**src/rtl/instruction_queue.sv**
```systemverilog
// Show-ahead circular FIFO of {pc, inst} between fetch and decode; head visible combinationally,
// new entries visible one cycle after the enqueue edge; enq_ready = !full from registered count only.
module instruction_queue #(
  parameter int DEPTH = 16,
  parameter int WIDTH = 32
) (
  input  logic                     clk,
  input  logic                     rst,
  input  logic                     flush,
  input  logic                     enq_valid,
  input  logic [WIDTH-1:0]         enq_inst,
  input  logic [WIDTH-1:0]         enq_pc,
  output logic                     enq_ready,
  input  logic                     deq_ready,
  output logic                     deq_valid,
  output logic [WIDTH-1:0]         deq_inst,
  output logic [WIDTH-1:0]         deq_pc,
  output logic [$clog2(DEPTH):0]   count,
  output logic                     full,
  output logic                     empty
);

  localparam int AW = $clog2(DEPTH);
  localparam logic [AW:0] FULL_CNT = (AW+1)'(DEPTH);

  logic [AW-1:0]        head;
  logic [AW-1:0]        tail;
  logic [AW:0]          cnt;
  logic [2*WIDTH-1:0]   mem [DEPTH];
  logic                 enq_fire;
  logic                 deq_fire;
  logic [2*WIDTH-1:0]   head_entry;

  assign full      = (cnt == FULL_CNT);
  assign empty     = (cnt == '0);
  assign count     = cnt;
  assign enq_ready = ~full;
  assign deq_valid = ~empty;

  // Accepts are judged against registered occupancy; a draining full queue still refuses.
  assign enq_fire = enq_valid & ~full;
  assign deq_fire = deq_ready & ~empty;

  assign head_entry = mem[head];
  assign deq_pc     = empty ? '0 : head_entry[2*WIDTH-1:WIDTH];
  assign deq_inst   = empty ? '0 : head_entry[WIDTH-1:0];

  always_ff @(posedge clk) begin
    if (rst || flush) begin
      head <= '0;
      tail <= '0;
      cnt  <= '0;
    end else begin
      if (enq_fire) tail <= tail + 1'b1;
      if (deq_fire) head <= head + 1'b1;
      case ({enq_fire, deq_fire})
        2'b10:   cnt <= cnt + 1'b1;
        2'b01:   cnt <= cnt - 1'b1;
        default: cnt <= cnt;
      endcase
    end
  end

  // Storage is deliberately unreset; writes are suppressed while rst or flush is held.
  always_ff @(posedge clk) begin
    if (!rst && !flush && enq_fire) mem[tail] <= {enq_pc, enq_inst};
  end

endmodule
```
**config.mk**
```make
export PLATFORM = asap7
export DESIGN_NAME = instruction_queue
export DESIGN_NICKNAME = d
export VERILOG_FILES = /design/src/rtl/instruction_queue.sv
export SDC_FILE = /design/constraint.sdc
export NUM_CORES = 1
export LEC_CHECK = 0
export ABC_AREA = 1
export BUFFER_PORTS_ARGS = -buffer_cell BUFx4_ASAP7_75t_R
export CAP_MARGIN = 15
export CORE_MARGIN = 1
export CORE_UTILIZATION = 63
export CORNER = TC
export DETAILED_ROUTE_END_ITERATION = 8
export PLACE_DENSITY = 0.82
export SLEW_MARGIN = 20
export SYNTH_ARGS = -nofsm -noshare
export SYNTH_HDL_FRONTEND = slang
export SYNTH_SLANG_ARGS = --single-unit
```
**constraint.sdc**
```tcl
# times in ps, capacitances in fF
create_clock -name clk -period 440 [get_ports clk]
set_clock_uncertainty 10 [all_clocks]
set_input_delay 44 -clock clk [delete_from_list [all_inputs] [get_ports clk]]
set_output_delay 44 -clock clk [all_outputs]
set_load 5 [all_outputs]
```
* Yosys cells after proc, flatten, opt, wreduce, memory -nomap -nowiden
Memory sizes are Yosys's and may differ from the RTL's. A register that Yosys moved wholly into a read port is not among the register bits. Index checks and enable logic that the tools add are counted.
Word-level totals: memories kept 1, input port bits 69, logic and storage cells 29, output and inout bits 73, memory bits (writable) 1024, register bits 13
Memories:
- mem | words 16, bits a word 64, read ports 1, clocked after memory_dff 1, wr ports 1, line 29 | logic [2*WIDTH-1:0] mem [DEPTH];
Cells by class: mux-type cells 7, bitwise logic cells 4, equality and inequality tests 3, $add $sub $neg 4, reductions and logical operators 7
Operators by type and width (number):
- $mux 32 | 2
- $pmux 5 s2 | 1
- $add 4x1->4 const B | 2
- $mux 4 | 2
- $add 5x1->5 const B | 1
- $eq 5x5->1 const B | 1
- $logic_not 5->1 | 1
- $sub 5x1->5 const B | 1
- $and 1x1->1 | 2
- $eq 2x1->1 const B | 1
- $eq 2x2->1 const B | 1
- $logic_and 1x1->1 | 2
- $logic_not 1->1 | 2
- $mux 1 | 2
- $not 1->1 | 2
- $reduce_bool 2->1 | 1
- $logic_or 1x1->1 | 1

* Depth between registers and ports, before layout
Gate-level depths: netlist (run 1).
word-level depth 6, mapped depth 12

* Least setup slack after synthesis (run 1)
OpenSTA, ideal clock, no wires.
path type reg2reg, start register cnt[3], in the netlist count[3], end register cnt[3], in the netlist count[3], setup slack 47.1 ps, clock period less this slack 392.9 ps, arrival time 361.6 ps, stages on the path, launching flop included 13, cells stage by stage DFFHQNx1 > AND2x2 > NAND2x1 > OAI21x1 > NAND2x1 > INVx1 > FAx1 > INVx1 > FAx1 > XOR2x2 > OA21x2 > OAI21x1 > AOI21x1
Between the ends: word-level cells in the longest chain between the ends 5, elaborated cells between the ends (all ways) 12
Ends and longest elaborated chain:
- from (decl) | line 28 | logic [AW:0] cnt;
- from (signal assigned) | line 57 | 2'b10: cnt <= cnt + 1'b1;
- from (signal assigned) | line 58 | 2'b01: cnt <= cnt - 1'b1;
- from (signal assigned) | line 59 | default: cnt <= cnt;
- $eq 5x5->1 or $logic_not 5->1 (tied branches) | line 34, 35
- $not 1->1, on equally long branches | line 41, 42
- $and 1x1->1, on equally long branches | line 41, 42
- $eq 2x1->1 or $eq 2x2->1 (tied branches) | line 56 | case ({enq_fire, deq_fire})
- $pmux 5 s2 or $reduce_bool 2->1 (tied branches)
Parallel ways exist; a longest one is shown, timed or not. A chain may end at the register's enable or synchronous reset.

==> results.toml, run 1 <==
[status]
status = "finished, violations left"
violations = "slew limit, setup timing"

[pwr]
p_per_area_nw_per_um2 = 7451
power.total_uw = 6330
peakVddDrop_uv = 5206
p_leak_uw = 0.9045

[place]
place_hpwl_um = 9957
globalplace.congestion = 0.5625
portBuffers = 141

[timing]
clock.fmax_mhz = 1862
setup_violations = 118
setup_ws_ps = -97.16
post-route-period-util_pct = 122.1
fin_tns_setup_ps = -4709
worst_slew_pin_slew_ps = 547.7
period_minus_slack_ps = 537.2
finalHoldViolations = 0
slew_viol_final = 135
rsz0062_at_grt = "true"
slew_headroom_pct = -71.16

[critical_path]
crit_path_max_fanout = 67
reg2reg_to = "mem[11][6]"
cp.required_ps = 386
crit_path_top_delay_cell = "DFFHQNx3"
max_stage_delay_ps = 72
reg2reg_from = "tail[3]"
critPathKind = "reg2out"
crit_buf_inv = 3
critical-path-top-delay-family = "compound AO/OA/AOI/OAI gates"
reg2reg_slack_ps = -47
start_kind = "register"
critPathArrivalTime_ps = 483
worst_setup_path_end_kind = "output pin"
worstPathCellList = "BUFx6f -> BUFx10 -> OA21x2 -> AOI21x1 -> OAI21x1 -> AOI21x1 -> BUFx6f"
ff2ff_path_depth = 5

[clocking]
cts_buffers = 57
clock_latency_ps = 113
cts_tree = "done"
htree_levels = 2
cts.clk_slew.worst_paths_ps = 19
root_buffer = "BUFx8"
cts_buffer_depth = 3
cts.sinks = 1041

[floorplanning]
core_area_um2 = 1257
initial_core_util_pct = 63.54
die_h_um = 37.60
die-area_um2 = 1414
rows = 131
die_width_um = 37.60
io_pins = 142

[cells_and_area]
diodes = 0
final_nets = 6417
syn2layout_area_growth_pct = 6.384
drive_gt1_share_pct = 15.36

[drt]
vias = 56570
drt_iter0_drc = 1042
drc_errors = 0
ant_nets = 0
routed_via_density = 8.415
post_drt_wl_per_cell_um = 2.797
wl_m3_um = 9493
wl_m2_um = 5988
dr.pass1.iters = 4
wl_um = 18810
dr_wl_m4_um = 2960

[grt]
grt_pass1_vias = 50820
grt_usage_pct = 15.64
grt-ovfl-total = 0
grt_pass1_wl_um = 28120
grt_max_degree = 152

[synth]
syn_inst = 6230
yosysWarningCount = 1
synthesis.area_um2 = 798.6
synth.avg_cell_area_um2 = 0.1282
yosysSeqAreaShare_pct = 38.01
synthTopCellsByArea = "DFFHQNx1, OAI21x1, AO21x1"
synthFlopType = "DFFHQNx1"
synth_most_common_cell = "OAI21x1"
yosysUniqueCellTypes = 25
synth_top_area_share_pct = 38.01
syn_nets = 6301
ys_seq_elements = 1041
async_reset_ff_share_pct = 0
synth_top_area_cell = "DFFHQNx1"
synth_commonest_cells = "OAI21x1, DFFHQNx1, AO21x1"

[hold_path]
whs_endpoint = "mem[12][27]"
hp-class = "in2reg"
hold-path-cell-count = 5
min-delay-start = "enq_inst[27]"

[flow_run]
drv_cap = 0
[per-stage QoR]
| step | setup slack [ps] | hold WS [ps] | area [µm²] | util, % | cells |
|---|---|---|---|---|---|
| floorplan | 47.12 | 40.15 | 798.6 | - | 6230 |
| global placement | 51.01 | 41.34 | 778.6 | 61.96 | 6254 |
| detailed placement | 46.93 | 41.70 | 778.6 | 61.96 | 6254 |
| CTS | -45.16 | 0.5434 | 840.2 | 66.86 | 6687 |
| global route | -83.72 | 1.788 | 849.6 | 67.60 | 6723 |
| finish | -97.16 | 8.669 | 849.6 | 67.60 | 6723 |
[worst reg2reg max path, stage by stage (launching register included)]
cell	delay, ps
DFFHQNx1	67
INVx1	27
NAND2x1	46
BUFx24	57
OAI21x1	245
OAI21x1	21
[where the power goes]
part / leakage, µW / total [µW] / switching, µW / internal (µW)
registers: 0.230 / 3100 / 81.2 / 3020
clock network: 0.0394 / 2200 / 1020 / 1180
logic: 0.635 / 1030 / 581 / 450
[per-layer routing]
layer  global-route usage (%)  share of wire [%]
M2                      37.35                 32
M3                      33.51                 50
M4                      2.775                 16
M5                      2.112                1.9
M6                          0              0.016
M7                          0                  0
[cells by family after synthesis]
group                      after synthesis  synth area share [%]
buffers and inverters                 1450                 12.91
and+or+nand+nor                        572                 6.317
DFF                                   1041                 38.01
xor gates and xnor gates                 2               0.04017
adders and majority gates                2               0.05112
AOI/OAI and AO/OA                     3163                 42.67
[flip-flops by register name, summed over array words and instances (netlist names), named ones only]
name,flops
mem,1024
head,4
count,5
tail,4
[cells in the final DEF, fill, tap and decap left out, types with 11 or more instances in the layout]
cell / instances
DFFHQNx1: 1036
BUFx4: 82
BUFx6f: 143
AOI21x1: 201
AO21x1: 898
INVx1: 848
AND2x2: 58
BUFx2: 272
BUFx12f: 42
OR3x1: 17
BUFx3: 61
NOR2x1: 80
BUFx4f: 20
AND2x4: 11
BUFx16f: 70
BUFx10: 30
OAI21x1: 1929
INVx3: 11
NAND2x1: 395
OA21x2: 135
BUFx24: 14
BUFx8: 11
[area by class of cell]
type                    instances  area [µm²]
multi-input cells            3739       392.7
repair buffers                651       79.84
clock inverters                14       1.443
well taps                     328       9.564
flip-flops and latches       1041       303.7
inverters                     854       37.65
fillers                      6000       407.2
repair inverters                2      0.1750
clock buffers                  94       24.52
[how the worst max path moves through the flow]
stage               startpoint          to  slack (ps)  cells after the start
detailed placement    count[3]  deq_pc[26]          47                      6
global placement      count[3]  deq_pc[26]          51                      6
floorplan             count[3]    count[3]          47                     12
CTS                   register  deq_pc[11]         -45                     10
finish                register   deq_pc[7]         -97                      7
global route          register   deq_pc[7]         -84                      7
[timing repair]
item                                   4_1_cts  5_1_grt
setup buffers                               24       11
pin swaps                                   42       78
gates cloned                                35       21
setup endpoints to repair                   66       65
resized for setup                          222      103
endpoints found under the hold margin      380        0
hold buffers                               266        0
Note: power is estimated with default switching activity, not from simulation.
==> run 2, diff against run 1 <==
Settings changed: BUFFER_PORTS_ARGS -buffer_cell BUFx4_ASAP7_75t_R to -buffer_cell BUFx2_ASAP7_75t_R.
==> run 2 against run 1 <==
Largest power group unchanged. Critical path type unchanged. Worst hold slack got worse by 1.2 ps. The flow still finishes with violations (slew limit, setup timing). Routed wire length rose by 4.2%. Register-to-register slack better by 42 ps. Die area is the same. Clock power shrank 2%.
==> results.toml, run 2 (synthesized netlist as in run 1, its figures left out) <==
[status]
status = "finished, violations left"
violations = "slew limit, setup timing"

[pwr]
peakVddDrop_uv = 4307
combPwrFrac_pct = 15.7
p_sw_share_pct = 26.89
p_clk_share_pct = 34.6
switching_power_uw = 1677
intPower_uw = 4559
power_frac_seq_pct = 49.6
p_leak_uw = 0.9064
p_per_area_nw_per_um2 = 7335

[timing]
rsz0062_at_grt = "true"
finalHoldViolations = 0
fin_tns_setup_ps = -1852
setup_ws_ps = -38.03
post-route-period-util_pct = 108.6
setup_violations = 68
worst_slew_pin_slew_ps = 388.5
slew_viol_final = 75
clock.fmax_mhz = 2092
slew_headroom_pct = -21.42
period_minus_slack_ps = 478.0

[drt]
ant_nets = 0
routed_via_density = 8.497
post_drt_wl_per_cell_um = 2.888
drc_errors = 0
dr.pass1.iters = 4
vias = 57640
drt_iter0_drc = 978
wl_um = 19600

[clocking]
cts.sinks = 1041
cts_buffers = 55
clock_latency_ps = 113
root_buffer = "BUFx8"
htree_levels = 2
cts_tree = "done"
cts.clk_slew.worst_paths_ps = 19
cts_buffer_depth = 3

[critical_path]
crit_path_max_fanout = 23
reg2reg_from = "count[0]"
critical-path-top-delay-family = "buffers and inverters"
worstPathCellList = "BUFx6f -> BUFx12f -> BUFx12f -> AO21x1 -> AO21x1 -> NAND2x1 -> OAI21x1 -> AOI21x1 -> BUFx3"
crit_buf_inv = 4
start_kind = "register"
cp.required_ps = 386
critPathKind = "reg2out"
critPathArrivalTime_ps = 424
ff2ff_path_depth = 8
reg2reg_to = "mem[10][19]"
reg2reg_slack_ps = -5
crit_path_top_delay_cell = "DFFHQNx3"
max_stage_delay_ps = 74
worst_setup_path_end_kind = "output pin"

[floorplanning]
core_area_um2 = 1257
die_h_um = 37.60
initial_core_util_pct = 63.54
rows = 131
die-area_um2 = 1414
die_width_um = 37.60
io_pins = 142

[grt]
gr-usage-m4_pct = 3.438
grt_pass1_vias = 51310
m2_usage_pct = 38.49
grt_pass1_wl_um = 29060
grt_max_degree = 112
grt-busiest-layer = "M2"
use_m3_pct = 34.77
grt-ovfl-total = 0
grt_usage_pct = 16.28

[cells_and_area]
largest_reg_flops = 1024
drive_gt1_share_pct = 16.12
final_nets = 6484
post-route-cell-area_um2 = 850.3
layout_common_cells = "OAI21x1, DFFHQNx1, AO21x1, INVx1, BUFx2"
diodes = 0
mostFrequentLayoutCell = "OAI21x1"
syn2layout_area_growth_pct = 6.472
regMostFlops = "mem"

[place]
place_hpwl_um = 9958
portBuffers = 141
globalplace.congestion = 0.5619
placed_area_um2 = 774.7

[flow_run]
drv_cap = 0

[hold_path]
hold-path-cell-count = 6
min-delay-start = "enq_inst[28]"
hp-class = "in2reg"
whs_endpoint = "mem[8][28]"
==> run 2: changes by cell type in the layout (fill, tap and decap cells not counted), sizes merged <==
cell and delta:
BUF +63, INV -4, CKINVDC +2
==> run 2: timing repair <==
item	4_1_cts	5_1_grt
setup buffers	23	2
endpoints found under the setup margin	66	66
gates cloned	46	18
pin swaps	52	29
hold buffers	336	1
hold endpoints to repair	642	1
gates resized for setup	245	56
==> run 2: power groups by stage <==
| stage | sequential [µW] | combinational [µW] | clock, µW |
|---|---|---|---|
| floorplan | 3190 | 737 | 0 |
| global placement | 3190 | 852 | 0 |
| detailed placement | 3200 | 862 | 0 |
| CTS | 3100 | 971 | 2150 |
| global route | 3100 | 1020 | 2230 |
| finish | 3090 | 982 | 2160 |
==> run 2: final cells by class <==
type | count | area (µm²)
clock buffers | 87 | 23.42
clock inverters | 13 | 1.720
fillers | 6105 | 406.5
inverters | 854 | 37.97
multi-input cells | 3739 | 392.3
flip-flops and latches | 1041 | 303.7
well taps | 328 | 9.564
repair buffers | 721 | 81.55
repair inverters | 1 | 0.08748
==> run 2: worst min-delay path, delay by kind of cell <==
| kind | cells | cell delay [ps] |
|---|---|---|
| compound gates | 1 | 8 |
| buf+inv | 4 | 76 |
| simple gates | 1 | 15 |
==> run 2: routing by layer <==
metal | routed length, µm | vias to the layer above
M1 | - | 20830
M2 | 6127 | 31610
M3 | 9871 | 4806
M4 | 3169 | 385
M5 | 405 | 10
M6 | 20 | 0
M7 | 0 | -
==> run 2: stage by stage <==
| step | hold WS (ps) | std cells | power (µW) | setup slack (ps) | utilization, % |
|---|---|---|---|---|---|
| 2_1_floorplan | 40.15 | 6230 | 3922 | 47.12 | - |
| 3_5_place_dp | 41.64 | 6256 | 4058 | 50.01 | 61.64 |
| 5_1_grt | 1.128 | 6784 | 6346 | -54.99 | 67.66 |
| 6_report | 7.501 | 6784 | 6237 | -38.03 | 67.66 |
| 4_1_cts | 0.04298 | 6761 | 6221 | -32.65 | 67.20 |
| 3_3_place_gp | 41.23 | 6256 | 4045 | 51.61 | 61.64 |
==> run 2: worst max path at each step <==
stage	to	slack, ps	cells after the start
floorplan	count[3]	47	12
global placement	deq_pc[28]	52	8
detailed placement	deq_pc[27]	50	8
CTS	deq_inst[1]	-33	11
global route	deq_inst[30]	-55	9
finish	deq_pc[15]	-38	9
==> run 3, diff against run 2 <==
Settings changed: CORE_MARGIN 1 to 1.2, SETUP_SLACK_MARGIN set to 40.0.
==> run 3 against run 2 <==
Die area rose by 2.1%. Cell count rose by 0.90%. Power barely moved. Largest power group unchanged. Worst hold slack got worse by 0.17 ps. Sequential power barely moved. The flow still finishes with violations (slew limit, setup timing). Critical endpoint is now deq_inst[6]. Sequential share of layout area fell by 0.21 points. Combinational power rose by 4%. Count of clock-buffer cells in the layout rose by 3. Clock power fell by 2%. Setup slack got worse by 47 ps.
==> results.toml, run 3 (synthesized netlist as in run 1, its figures left out) <==
[status]
status = "finished, violations left"
violations = "slew limit, setup timing"

[cells_and_area]
multiInputGateArea_um2 = 393.5
final_nets = 6542
regArea_um2 = 303.7
layout_common_cells = "OAI21x1, DFFHQNx1, AO21x1, INVx1, BUFx2"
syn2layout_area_growth_pct = 7.093
mostFrequentLayoutCell = "OAI21x1"
diodes = 0
regMostFlops = "mem"
post-route-cell-area_um2 = 855.2
largest_reg_flops = 1024
drive_gt1_share_pct = 17.12
fillers = 5955
finalCoreUtilization_pct = 68.05
finalNonFillerCells = 6845

[hold_path]
hold-path-cell-count = 6
hp-class = "in2reg"

[grt]
grt_max_degree = 101
grt_usage_pct = 15.56
grt_pass1_wl_um = 28660
grt-ovfl-total = 0
grt_pass1_vias = 51250

[clocking]
cts.sinks = 1041
htree_levels = 2
cts_tree = "done"
cts.clk_slew.worst_paths_ps = 23
clock_latency_ps = 112
root_buffer = "BUFx8"
cts_buffers = 55
cts_buffer_depth = 3

[place]
portBuffers = 141
placed_area_um2 = 775.1
dp_cells = 6268
dpl_worst_slack_ps = 49.08
place_hpwl_um = 10240
globalplace.congestion = 0.5626

[timing]
finalHoldViolations = 0
setup_ws_ps = -84.75
setup_violations = 64
rsz0062_at_grt = "true"
post-route-period-util_pct = 119.3
slew_headroom_pct = -6.272
slew_viol_final = 29
period_minus_slack_ps = 524.7
worst_slew_pin_slew_ps = 340.1
clock.fmax_mhz = 1906

[drt]
post_drt_wl_per_cell_um = 2.896
ant_nets = 0
dr.pass1.iters = 6
wl_um = 19820
drc_errors = 0
routed_via_density = 8.469
vias = 57970
dr_wl_m4_um = 3415
wl_m3_um = 9853
drt_iter0_drc = 1075
wl_m2_um = 6150

[pwr]
peakVddDrop_uv = 4090
p_leak_uw = 0.9133
p_per_area_nw_per_um2 = 7286

[critical_path]
start_kind = "register"
critical-path-top-delay-family = "compound AO/OA/AOI/OAI gates"
crit_top_cell = "AOI21x1"
path_depth = 9
critPathKind = "reg2out"
crit_path_max_fanout = 76
cp.required_ps = 386
critPathArrivalTime_ps = 471
ff2ff_path_depth = 13
crit_buf_inv = 4
crit_path_top_delay_cell = "DFFHQNx3"
max_stage_delay_ps = 70
worst_setup_path_end_kind = "output pin"
worstPathCellList = "BUFx12f -> INVx11 -> BUFx16f -> AO21x1 -> OA21x2 -> AOI21x1 -> OAI21x1 -> AOI21x1 -> BUFx3"

[floorplanning]
die_width_um = 38.00
die_h_um = 38.00
initial_core_util_pct = 63.54
die-area_um2 = 1444
io_pins = 142
rows = 131
core_area_um2 = 1257

[flow_run]
drv_cap = 0
run 3: metal layers:
metal / part of all wire (%) / vias to the layer above / track usage, %
M7: 0.040 / - / 0.05755
M6: 0.030 / 2 / 0
M5: 1.9 / 8 / 2.196
M4: 17 / 363 / 3.544
M3: 50 / 4975 / 32.90
M2: 31 / 31670 / 36.77
M1: - / 20950 / -
run 3: per-stage QoR:
step | power (µW) | setup TNS [ps] | hold slack (ps)
3_3_place_gp | 4047 | 0 | 41.32
5_1_grt | 6336 | -3474 | 1.397
2_1_floorplan | 3922 | 0 | 40.15
6_report | 6231 | -2864 | 7.332
3_5_place_dp | 4059 | 0 | 41.69
4_1_cts | 6181 | -2087 | 0.3878
run 3: final timing paths:
kind	from	end	slack, ps
hold reg to reg	mem[8][5]	mem[8][5]	41
hold / removal	enq_pc[0]	mem[12][32]	7
setup reg to reg	count[3]	mem[4][51]	31
setup / recovery	register	deq_inst[6]	-85
run 3: report_power, final:
group | leakage, µW | internal [µW] | switching (µW)
clock | 0.0367 | 1100 | 1020
combinational | 0.646 | 432 | 587
sequential | 0.230 | 3010 | 82.4
total | 0.913 | 4540 | 1690
run 3: worst register-to-register path, delay by kind of cell, from the launching register on:
family	cells	stage delay (ps)
flip-flops	1	63
AND/OR/NAND/NOR	5	145
buffers and inverters	6	156
AO/OA/AOI/OAI	2	30
run 3: timing repair:
item	4_1_cts	5_1_grt
gates cloned	30	29
setup endpoints to repair	66	115
hold buffers	344	1
setup buffers	21	44
hold endpoints to repair	680	1
pin swaps	48	63
gates resized for setup	178	72
run 3: final cells by class:
cell class                      instances  area share [%]
Multi-Input combinational cell       3739           46.02
Sequential cell                      1041           35.51
Timing Repair Buffer                  778           10.07
Inverter                              854           4.417
Clock buffer                           90           2.673
Tap cell                              328           1.118
Clock inverter                         13          0.1739
Timing Repair inverter                  2         0.02046
